$ cat src/rtl/reg_bus_arbiter_pkg.sv
// Shared types and constants for the two-requester register bus arbiter.
package reg_bus_pkg;

  localparam int DEF_NUM_REGS = 8;
  localparam int DEF_ADDR_W   = 3;

  localparam logic [7:0] BAD_ADDR_RDATA = 8'hFF;

  typedef enum logic [1:0] {
    ST_IDLE   = 2'd0,
    ST_ACCESS = 2'd1,
    ST_DONE   = 2'd2
  } arb_state_e;

endpackage

$ cat src/rtl/reg_bus_arbiter_if.sv
// Requester handshakes plus the shared register bus, bundled for the arbiter.
interface reg_bus_arbiter_if #(
  parameter int NUM_REGS = reg_bus_pkg::DEF_NUM_REGS,
  parameter int ADDR_W   = reg_bus_pkg::DEF_ADDR_W
);

  logic                a_req;
  logic                b_req;
  logic                a_we;
  logic                b_we;
  logic [ADDR_W-1:0]   a_addr;
  logic [ADDR_W-1:0]   b_addr;
  logic [7:0]          a_wdata;
  logic [7:0]          b_wdata;
  logic                a_ack;
  logic                b_ack;
  logic [7:0]          a_rdata;
  logic [7:0]          b_rdata;
  logic [NUM_REGS-1:0] reg_cs;
  logic                reg_we;
  logic [7:0]          reg_wdata;
  logic [7:0]          reg_rdata;

  modport arb (
    input  a_req, b_req, a_we, b_we, a_addr, b_addr, a_wdata, b_wdata, reg_rdata,
    output a_ack, b_ack, a_rdata, b_rdata, reg_cs, reg_we, reg_wdata
  );

  modport env (
    output a_req, b_req, a_we, b_we, a_addr, b_addr, a_wdata, b_wdata, reg_rdata,
    input  a_ack, b_ack, a_rdata, b_rdata, reg_cs, reg_we, reg_wdata
  );

endinterface

$ cat src/rtl/reg_bus_arbiter_addr_decode.sv
// Register index to one-hot chip select; indices past NUM_REGS select nothing.
module reg_addr_decode #(
  parameter int NUM_REGS = reg_bus_pkg::DEF_NUM_REGS,
  parameter int ADDR_W   = reg_bus_pkg::DEF_ADDR_W
) (
  input  logic [ADDR_W-1:0]   addr,
  output logic [NUM_REGS-1:0] onehot,
  output logic                out_of_range
);

  // compare the index against every implemented register
  always_comb begin
    onehot       = {NUM_REGS{1'b0}};
    out_of_range = 1'b1;
    for (int i = 0; i < NUM_REGS; i++) begin
      if (addr == ADDR_W'(i)) begin
        onehot[i]    = 1'b1;
        out_of_range = 1'b0;
      end else begin
        onehot[i]    = 1'b0;
      end
    end
  end

endmodule

$ cat src/rtl/reg_bus_arbiter.sv
// Round-robin arbiter giving requesters A and B turns on a shared 8-bit register bus.
module reg_bus_arbiter
  import reg_bus_pkg::*;
#(
  parameter int NUM_REGS = DEF_NUM_REGS,
  parameter int ADDR_W   = DEF_ADDR_W
) (
  input  logic            clk,
  input  logic            rst,
  reg_bus_arbiter_if.arb  bus
);

  arb_state_e          state_q, state_d;
  logic                prio_b_q, prio_b_d;
  logic                gnt_b_q, gnt_b_d;
  logic                we_q, we_d;
  logic                oor_q, oor_d;
  logic [NUM_REGS-1:0] reg_cs_q, reg_cs_d;
  logic                reg_we_q, reg_we_d;
  logic [7:0]          reg_wdata_q, reg_wdata_d;
  logic                a_ack_q, a_ack_d;
  logic                b_ack_q, b_ack_d;
  logic [7:0]          a_rdata_q, a_rdata_d;
  logic [7:0]          b_rdata_q, b_rdata_d;

  logic                pick_b_s;
  logic [ADDR_W-1:0]   sel_addr_s;
  logic [NUM_REGS-1:0] sel_onehot_s;
  logic                sel_oor_s;
  logic [7:0]          rd_value_s;

  // prio_b_q set means B wins the next tie
  always_comb begin
    if (bus.a_req && bus.b_req) begin
      pick_b_s = prio_b_q;
    end else if (bus.b_req) begin
      pick_b_s = 1'b1;
    end else begin
      pick_b_s = 1'b0;
    end
    sel_addr_s = pick_b_s ? bus.b_addr : bus.a_addr;
  end

  reg_addr_decode #(
    .NUM_REGS (NUM_REGS),
    .ADDR_W   (ADDR_W)
  ) u_decode (
    .addr         (sel_addr_s),
    .onehot       (sel_onehot_s),
    .out_of_range (sel_oor_s)
  );

  // data returned to the requester at the end of the access
  always_comb begin
    if (we_q) begin
      rd_value_s = 8'h00;
    end else if (oor_q) begin
      rd_value_s = BAD_ADDR_RDATA;
    end else begin
      rd_value_s = bus.reg_rdata;
    end
  end

  // next-state and registered-output logic
  always_comb begin
    state_d     = state_q;
    prio_b_d    = prio_b_q;
    gnt_b_d     = gnt_b_q;
    we_d        = we_q;
    oor_d       = oor_q;
    reg_cs_d    = {NUM_REGS{1'b0}};
    reg_we_d    = 1'b0;
    reg_wdata_d = 8'h00;
    a_ack_d     = 1'b0;
    b_ack_d     = 1'b0;
    a_rdata_d   = a_rdata_q;
    b_rdata_d   = b_rdata_q;
    case (state_q)
      ST_IDLE: begin
        if (bus.a_req || bus.b_req) begin
          state_d     = ST_ACCESS;
          gnt_b_d     = pick_b_s;
          prio_b_d    = ~pick_b_s;
          we_d        = pick_b_s ? bus.b_we : bus.a_we;
          oor_d       = sel_oor_s;
          reg_cs_d    = sel_oor_s ? {NUM_REGS{1'b0}} : sel_onehot_s;
          reg_we_d    = we_d & ~sel_oor_s;
          reg_wdata_d = pick_b_s ? bus.b_wdata : bus.a_wdata;
        end else begin
          state_d     = ST_IDLE;
        end
      end
      ST_ACCESS: begin
        state_d = ST_DONE;
        if (gnt_b_q) begin
          b_ack_d   = 1'b1;
          b_rdata_d = rd_value_s;
        end else begin
          a_ack_d   = 1'b1;
          a_rdata_d = rd_value_s;
        end
      end
      ST_DONE: begin
        state_d = ST_IDLE;
      end
      default: begin
        state_d = ST_IDLE;
      end
    endcase
  end

  // state and output registers
  always_ff @(posedge clk or posedge rst) begin
    if (rst) begin
      state_q     <= ST_IDLE;
      prio_b_q    <= 1'b0;
      gnt_b_q     <= 1'b0;
      we_q        <= 1'b0;
      oor_q       <= 1'b0;
      reg_cs_q    <= {NUM_REGS{1'b0}};
      reg_we_q    <= 1'b0;
      reg_wdata_q <= 8'h00;
      a_ack_q     <= 1'b0;
      b_ack_q     <= 1'b0;
      a_rdata_q   <= 8'h00;
      b_rdata_q   <= 8'h00;
    end else begin
      state_q     <= state_d;
      prio_b_q    <= prio_b_d;
      gnt_b_q     <= gnt_b_d;
      we_q        <= we_d;
      oor_q       <= oor_d;
      reg_cs_q    <= reg_cs_d;
      reg_we_q    <= reg_we_d;
      reg_wdata_q <= reg_wdata_d;
      a_ack_q     <= a_ack_d;
      b_ack_q     <= b_ack_d;
      a_rdata_q   <= a_rdata_d;
      b_rdata_q   <= b_rdata_d;
    end
  end

  assign bus.reg_cs    = reg_cs_q;
  assign bus.reg_we    = reg_we_q;
  assign bus.reg_wdata = reg_wdata_q;
  assign bus.a_ack     = a_ack_q;
  assign bus.b_ack     = b_ack_q;
  assign bus.a_rdata   = a_rdata_q;
  assign bus.b_rdata   = b_rdata_q;

endmodule

$ cat src/flat_wrapper.sv
// flat-port wrapper written by rule: the top's interface ports become plain ports
module reg_bus_arbiter_flat import reg_bus_pkg::*;
#(
  parameter int NUM_REGS = DEF_NUM_REGS,
  parameter int ADDR_W   = DEF_ADDR_W
)
  (clk, rst, bus_a_req, bus_b_req, bus_a_we, bus_b_we, bus_a_addr, bus_b_addr, bus_a_wdata, bus_b_wdata, bus_reg_rdata, bus_a_ack, bus_b_ack, bus_a_rdata, bus_b_rdata, bus_reg_cs, bus_reg_we, bus_reg_wdata);
  reg_bus_arbiter_if #(.NUM_REGS(NUM_REGS), .ADDR_W(ADDR_W)) bus_i ();
  input  logic clk;
  input  logic rst;
  input wire logic [$bits(bus_i.a_req)-1:0] bus_a_req;
  input wire logic [$bits(bus_i.b_req)-1:0] bus_b_req;
  input wire logic [$bits(bus_i.a_we)-1:0] bus_a_we;
  input wire logic [$bits(bus_i.b_we)-1:0] bus_b_we;
  input wire logic [$bits(bus_i.a_addr)-1:0] bus_a_addr;
  input wire logic [$bits(bus_i.b_addr)-1:0] bus_b_addr;
  input wire logic [$bits(bus_i.a_wdata)-1:0] bus_a_wdata;
  input wire logic [$bits(bus_i.b_wdata)-1:0] bus_b_wdata;
  input wire logic [$bits(bus_i.reg_rdata)-1:0] bus_reg_rdata;
  output wire logic [$bits(bus_i.a_ack)-1:0] bus_a_ack;
  output wire logic [$bits(bus_i.b_ack)-1:0] bus_b_ack;
  output wire logic [$bits(bus_i.a_rdata)-1:0] bus_a_rdata;
  output wire logic [$bits(bus_i.b_rdata)-1:0] bus_b_rdata;
  output wire logic [$bits(bus_i.reg_cs)-1:0] bus_reg_cs;
  output wire logic [$bits(bus_i.reg_we)-1:0] bus_reg_we;
  output wire logic [$bits(bus_i.reg_wdata)-1:0] bus_reg_wdata;
  assign bus_i.a_req = bus_a_req;
  assign bus_i.b_req = bus_b_req;
  assign bus_i.a_we = bus_a_we;
  assign bus_i.b_we = bus_b_we;
  assign bus_i.a_addr = bus_a_addr;
  assign bus_i.b_addr = bus_b_addr;
  assign bus_i.a_wdata = bus_a_wdata;
  assign bus_i.b_wdata = bus_b_wdata;
  assign bus_i.reg_rdata = bus_reg_rdata;
  assign bus_a_ack = bus_i.a_ack;
  assign bus_b_ack = bus_i.b_ack;
  assign bus_a_rdata = bus_i.a_rdata;
  assign bus_b_rdata = bus_i.b_rdata;
  assign bus_reg_cs = bus_i.reg_cs;
  assign bus_reg_we = bus_i.reg_we;
  assign bus_reg_wdata = bus_i.reg_wdata;
  reg_bus_arbiter #(.NUM_REGS(NUM_REGS), .ADDR_W(ADDR_W)) u_core (.clk(clk), .rst(rst), .bus(bus_i));
endmodule
$ cat config.mk
export PLATFORM = asap7
export DESIGN_NAME = reg_bus_arbiter_flat
export DESIGN_NICKNAME = d
export VERILOG_FILES = /design/src/rtl/reg_bus_arbiter_pkg.sv /design/src/rtl/reg_bus_arbiter_if.sv /design/src/rtl/reg_bus_arbiter_addr_decode.sv /design/src/rtl/reg_bus_arbiter.sv /design/src/flat_wrapper.sv
export SDC_FILE = /design/constraint.sdc
export NUM_CORES = 1
export LEC_CHECK = 0
export BUFFER_PORTS_ARGS = -buffer_cell BUFx2_ASAP7_75t_R
export CAP_MARGIN = 20
export CORE_MARGIN = 1
export CORE_UTILIZATION = 40
export CORNER = TC
export DETAILED_ROUTE_END_ITERATION = 8
export PLACE_DENSITY_LB_ADDON = 0.25
export REMOVE_ABC_BUFFERS = 1
export SYNTH_ARGS = -nofsm -noshare
export SYNTH_HDL_FRONTEND = slang
export SYNTH_SLANG_ARGS = --single-unit
$ cat constraint.sdc
# times in ps, capacitances in fF
create_clock -name clk -period 445 [get_ports clk]
set_clock_uncertainty 15 [all_clocks]
set_input_delay 66.75 -clock clk [delete_from_list [all_inputs] [get_ports clk]]
set_output_delay 66.75 -clock clk [all_outputs]
set_load 1 [all_outputs]
==> key figures, run 1 <==
Yosys
  – Register bit count reported by yosys: 40
  – Simple logic cell fraction of the synthesized area: 0.193
  – Synth top area share: 0.575
  – Fraction of the yosys area taken by sequential cells: 0.575
  – Synthesized instance count: 179
  – Yosys top cell by area: DFFASRHQNx1_ASAP7_75t_R
  – XOR/XNOR share of the synthesized area: 0
  – Commonest cells post-synth: DFFASRHQNx1_ASAP7_75t_R, INVx1_ASAP7_75t_R, AND3x1_ASAP7_75t_R, AO21x1_ASAP7_75t_R, AND2x2_ASAP7_75t_R
  – Number of warnings reported in the yosys synthesis log: 1
  – Prevailing post-synth register cell: DFFASRHQNx1_ASAP7_75t_R
  – Synthesized-area fraction occupied by ao, oa, aoi and oai cells: 0.128
  – Most numerous cell in the Yosys netlist: DFFASRHQNx1_ASAP7_75t_R
  – Dominant combinational cell family by area after synthesis: simple AND/OR/NAND/NOR gates
  – Mean cell area of the mapped netlist: 0.147 um2
  – Netlist area before placement: 26.4 um2
  – Async set-or-reset flop fraction in the synthesized netlist: 1.00
  – Post-synthesis share of cell area spent on full adders, half adders and majority gates: 0
  – Synth area leaders: DFFASRHQNx1_ASAP7_75t_R, AND3x1_ASAP7_75t_R, INVx1_ASAP7_75t_R
  – Post-synthesis cell type count: 23

Timing
  – Final Cycle Share: 0.555
  – Number of failing hold endpoints at the final stage: 0
  – Total Neg Setup Slack: 0 ps
  – Number of pins with negative max-slew slack in the final report: 0
  – Setup-failing EPs final: 0
  – Tightest slew margin relative to the limit: 0.489
  – RSZ-0062 raised after global routing: no
  – Actual slew at the worst max-slew pin: 163 ps
  – Clock period minus final worst setup slack: 247 ps
  – Final Hold Slack: 23.0 ps
  – F_max: 4.05 GHz

Placed design
  – Final weighted congestion in routability-driven placement: 0.521
  – Post-DP HPWL: 397 um
  – Number of port buffers: 70

Routing
  – First-pass DRT Iterations: 3
  – Per-cell routed wire length: 1.40 um
  – Post-detailed-route via-to-cell ratio: 5.18
  – Post-route DRC: 0
  – Number of nets still failing antenna checks after routing: 0
  – Iteration-0 DRC Markers: 11
  – Routed wire length: 486 um
  – Vias: 1801

Setup path
  – Critical path endpoint category: register
  – WP data required: 468 ps
  – Largest driver fanout on the critical path: 14
  – Type of the setup path with the least slack: reg -> reg
  – Arrival time worst endpoint: 270 ps
  – Worst flop-to-flop path startpoint: u_core.prio_b_q
  – Startpoint of the worst setup timing path: u_core.prio_b_q
  – CP Launch Type: register

Power and ir drop
  – Proportion of total power due to net switching: 0.345
  – Reported net switching power: 132 uW
  – Int Power: 251 uW
  – Combinational Power Share: 0.408
  – Power per Cell Area: 10900 mW/mm2
  – Leakage: 0.0236 uW
  – Worst ir drop on vdd: 2500 uV
  – Flop pwr share: 0.404
  – Clock share of power: 0.187

Clock network
  – Clock Root Buffer: BUFx2_ASAP7_75t_R
  – Number of H-tree branching levels: 2
  – Number of buffers created by CTS: 5
  – TritonCTS sink count: 40
  – # resized after CTS: 0
  – Post-CTS Setup Inserts: 0
  – Register clock-pin slew on the reported worst setup and hold paths: 37 ps
  – Clock network latency to the later pin of the worst-skew pair: 53 ps
  – Largest buffer count on any clock path: 2
  – CTS tree: done
  – Number of buffers added to fix hold violations after cts: 0

Outcome
  – Status: finished clean

Floorplan
  – IO Pins: 71
  – Die area: 102 um2
  – Starting Density: 0.419
  – DIE WIDTH: 10.1 um
  – Die Y-Extent: 10.1 um
  – Core Region: 63.0 um2
  – Total number of placement rows: 29

Final layout
  – Ratio of cells with drive above 1 in the final layout: 0.390
  – Net total in the final layout: 325
  – Relative area change from synthesis to final layout: 33.4%
  – Diodes inserted: 0

Global route
  – Total track usage: 0.0630
  – Largest net degree at the start of global routing: 22
  – First-pass GRT wire length: 816 um
  – Overall overflow remaining after global route: 0
  – Vias in the first global route: 1881

Min path
  – Worst Hold Launch: bus_a_addr[1]
  – Worst min path class: in -> reg

Run
  – Max capacitance violation total: 0
worst max-delay path: stages, from the launching register on:
cell	delay, ps
DFFASRHQNx1_ASAP7_75t_R	76
NAND2x2_ASAP7_75t_R	42
NAND2x2_ASAP7_75t_R	35
AOI21x1_ASAP7_75t_R	30
AND3x2_ASAP7_75t_R	33
layout make-up:
class / count / area (um2)
Tie cell: 40 / 1.75
Clock buffer: 8 / 0.948
Sequential cell: 40 / 15.2
Fill cell: 383 / 27.8
Inverter: 43 / 2.00
Multi-Input combinational cell: 88 / 8.47
Tap cell: 58 / 1.69
Timing Repair Buffer: 71 / 5.19
cells by family after synthesis:
family,count (synthesis)
AND/OR/NAND/NOR,53
buffers and inverters,50
flip-flops,40
AO/OA/AOI/OAI,35
other,1
registers in the layout, indices dropped and copies added, names as in the netlist:
signal,flops
u_core.bus.a_ack,1
u_core.bus.a_rdata,8
u_core.bus.b_ack,1
u_core.bus.b_rdata,8
u_core.bus.reg_cs,8
u_core.bus.reg_wdata,8
u_core.bus.reg_we,1
u_core.gnt_b_q,1
u_core.prio_b_q,1
u_core.state_q,2
u_core.we_q,1
final timing paths:
kind | cells past startpoint | slack, ps | end
min | 3 | 23 | u_core.bus.reg_cs[1]
max reg2reg | 4 | 198 | u_core.bus.reg_cs[4]
max in group asynchronous | 3 | 279 | u_core.bus.reg_wdata[7]
min in group asynchronous | 2 | 31 | u_core.bus.a_rdata[6]
max | 4 | 198 | u_core.bus.reg_cs[4]
min reg2reg | 1 | 44 | u_core.gnt_b_q
metrics by stage:
step	utilization	setup slack (ps)	std cells	power, uW	area, um2
after floorplan	-	215	211	266	27.4
after global placement	0.544	176	340	315	34.3
after detailed placement	0.544	172	340	317	34.3
after CTS	0.559	197	348	386	35.2
after global routing	0.559	187	348	399	35.2
final	0.559	198	348	384	35.2
layout by cell type, fill, tap and decap left out:
cell | synthesis | routed
INVx1_ASAP7_75t_R | 39 | 39
AO21x2_ASAP7_75t_R | 8 | 8
OA21x2_ASAP7_75t_R | 3 | 3
BUFx8_ASAP7_75t_R | 0 | 1
DFFASRHQNx1_ASAP7_75t_R | 40 | 40
INVx2_ASAP7_75t_R | 3 | 3
OAI21x1_ASAP7_75t_R | 1 | 1
AND2x2_ASAP7_75t_R | 9 | 9
AND2x4_ASAP7_75t_R | 1 | 1
TIEHIx1_ASAP7_75t_R | 1 | 40
AO21x1_ASAP7_75t_R | 19 | 19
BUFx10_ASAP7_75t_R | 0 | 2
NAND2x2_ASAP7_75t_R | 3 | 3
AND3x1_ASAP7_75t_R | 33 | 33
AND3x4_ASAP7_75t_R | 1 | 1
AND3x2_ASAP7_75t_R | 3 | 3
NAND2x1_ASAP7_75t_R | 1 | 1
OR2x2_ASAP7_75t_R | 1 | 1
BUFx2_ASAP7_75t_R | 1 | 75
BUFx3_ASAP7_75t_R | 4 | 1
AOI21x1_ASAP7_75t_R | 3 | 3
INVx6_ASAP7_75t_R | 1 | 1
NOR3x1_ASAP7_75t_R | 1 | 1
OA211x2_ASAP7_75t_R | 1 | 1
power by group through the flow:
stage          combinational [uW]  clock (uW)  sequential, uW
2_1_floorplan                 110           0             156
3_3_place_gp                  157           0             159
3_5_place_dp                  158           0             158
4_1_cts                       159        72.2             155
5_1_grt                       167        75.3             157
6_report                      157        71.9             155
metal layers:
layer	global-route usage	routed length [um]	vias to the layer above
M2	0.126	174	922
M4	0.0377	59	33
M6	0	0	0
M5	0.0232	24	0
M3	0.123	227	107
M7	0	0	-
M1	-	-	739
Note: power is estimated with default switching activity, not from simulation.
==> inputs of run 2 (changes only) <==
==> constraint.sdc (replaced) <==
# times in ps, capacitances in fF
create_clock -name clk -period 220 [get_ports clk]
set_clock_uncertainty 15 [all_clocks]
set_input_delay 33 -clock clk [delete_from_list [all_inputs] [get_ports clk]]
set_output_delay 33 -clock clk [all_outputs]
set_load 1 [all_outputs]
==> key figures, run 2 (synthesis gave the netlist of run 1 again) <==
Power and ir drop
  – Reported net switching power: 271 uW
  – Worst ir drop on vdd: 4790 uV
  – Int Power: 505 uW
  – Total Power Consumption: 776 uW
  – Leakage: 0.0257 uW
  – Combinational Power Share: 0.467
  – Proportion of total power due to net switching: 0.349
  – Clock share of power: 0.143
  – Power per Cell Area: 20800 mW/mm2
  – Flop pwr share: 0.390

Final layout
  – Commonest non-fill, non-tap cells in the layout: BUFx2_ASAP7_75t_R, DFFASRHQNx1_ASAP7_75t_R, TIEHIx1_ASAP7_75t_R
  – Ratio of cells with drive above 1 in the final layout: 0.451
  – Post-layout instance area: 37.3 um2
  – Relative area change from synthesis to final layout: 41.2%
  – Net total in the final layout: 353
  – Diodes inserted: 0
  – Commonest non-fill, non-tap cell in the layout: BUFx2_ASAP7_75t_R
  – Final Util: 0.591

Timing
  – Number of failing hold endpoints at the final stage: 0
  – RSZ-0062 raised after global routing: yes
  – F_max: 4.35 GHz
  – Clock period minus final worst setup slack: 230 ps
  – Number of pins with negative max-slew slack in the final report: 0
  – Fin worst setup slack: -9.71 ps
  – Total Neg Setup Slack: -96.7 ps
  – Actual slew at the worst max-slew pin: 118 ps
  – Setup-failing EPs final: 15
  – Final Cycle Share: 1.04
  – Final Hold Slack: 0.733 ps
  – Tightest slew margin relative to the limit: 0.632

Global route
  – Vias in the first global route: 2005
  – Overall overflow remaining after global route: 0
  – Largest net degree at the start of global routing: 41
  – First-pass GRT wire length: 851 um
  – Total track usage: 0.0652

Outcome
  – Violations in the final reports: negative setup slack
  – Status: finished, violations left

Placed design
  – Final weighted congestion in routability-driven placement: 0.530
  – Placed Area: 34.9 um2
  – Post-DP HPWL: 395 um
  – Number of port buffers: 70

Routing
  – Vias: 1904
  – Iteration-0 DRC Markers: 19
  – Post-detailed-route via-to-cell ratio: 5.08
  – Number of nets still failing antenna checks after routing: 0
  – Routed wire length: 503 um
  – Post-route DRC: 0
  – Per-cell routed wire length: 1.34 um
  – First-pass DRT Iterations: 4

Clock network
  – Register clock-pin slew on the reported worst setup and hold paths: 35 ps
  – Clock Root Buffer: BUFx2_ASAP7_75t_R
  – Number of buffers created by CTS: 5
  – Number of H-tree branching levels: 2
  – TritonCTS sink count: 40
  – Clock network latency to the later pin of the worst-skew pair: 52 ps
  – Largest buffer count on any clock path: 2
  – CTS tree: done

Floorplan
  – DIE WIDTH: 10.1 um
  – Starting Density: 0.419
  – IO Pins: 71
  – Die area: 102 um2
  – Die Y-Extent: 10.1 um
  – Core Region: 63.0 um2
  – Total number of placement rows: 29

Setup path
  – CP Launch Type: register
  – Startpoint of the worst setup timing path: u_core.prio_b_q
  – Arrival time worst endpoint: 250 ps
  – Register-to-register path setup slack: -10 ps
  – Largest driver fanout on the critical path: 7
  – Critical path endpoint category: register
  – Worst flop-to-flop path startpoint: u_core.prio_b_q
  – Type of the setup path with the least slack: reg -> reg
  – WP data required: 240 ps

Min path
  – Worst min path class: in -> async

Run
  – Max capacitance violation total: 0
[run 2: changes by cell type in the layout (fill, tap and decap cells not counted), sizes merged]
cell / previous run / this run
BUF: 79 / 106
[run 2: power groups by stage]
stage               combinational (uW)  sequential [uW]  clock, uW
finish                             362              303        111
global route                       384              307        118
CTS                                365              304        112
detailed placement                 346              310          0
global placement                   344              309          0
floorplan                          222              315          0
[run 2: metrics by stage]
stage               instances  worst slack [ps]
CTS                       374             -9.84
detailed placement        347             -5.45
global placement          347             -2.86
floorplan                 211             -9.50
finish                    375             -9.71
global route              375             -15.9
[run 2: metal layers]
layer  wire, um  track usage
M7            0            0
M4           60       0.0361
M2          168        0.119
M6            0            0
M3          245        0.138
M5           28       0.0262
[run 2: final cells by class]
type / instances / area (um2)
clock buffers: 7 / 0.642
multi-input cells: 88 / 8.63
well taps: 58 / 1.69
tie cells: 40 / 1.75
flip-flops and latches: 40 / 15.2
repair buffers: 99 / 7.36
inverters: 43 / 2.01
fillers: 346 / 25.7
[run 2: what timing repair did]
item | CTS | global route
resized for setup | 4 | 0
setup endpoints to repair | 17 | 17
setup buffers | 2 | 0
cloned | 0 | 0
pin swaps | 5 | 4
endpoints found under the hold margin | 29 | 1
hold buffers | 18 | 1
[run 2: final timing paths]
| kind | cells past startpoint | to |
|---|---|---|
| min reg2reg | 1 | u_core.gnt_b_q |
| min | 3 | u_core.bus.a_rdata[6] |
| max in group asynchronous | 3 | u_core.bus.b_rdata[6] |
| max | 4 | u_core.bus.reg_cs[7] |
| max reg2reg | 4 | u_core.bus.reg_cs[7] |
| min in group clk | 4 | u_core.bus.reg_wdata[7] |
[run 2: critical path, cell delays in order, from the launching register on]
cell and delay [ps]:
DFFASRHQNx1_ASAP7_75t_R 76, NAND2x2_ASAP7_75t_R 30, AND3x1_ASAP7_75t_R 34, AO21x1_ASAP7_75t_R 26
AND3x2_ASAP7_75t_R 31
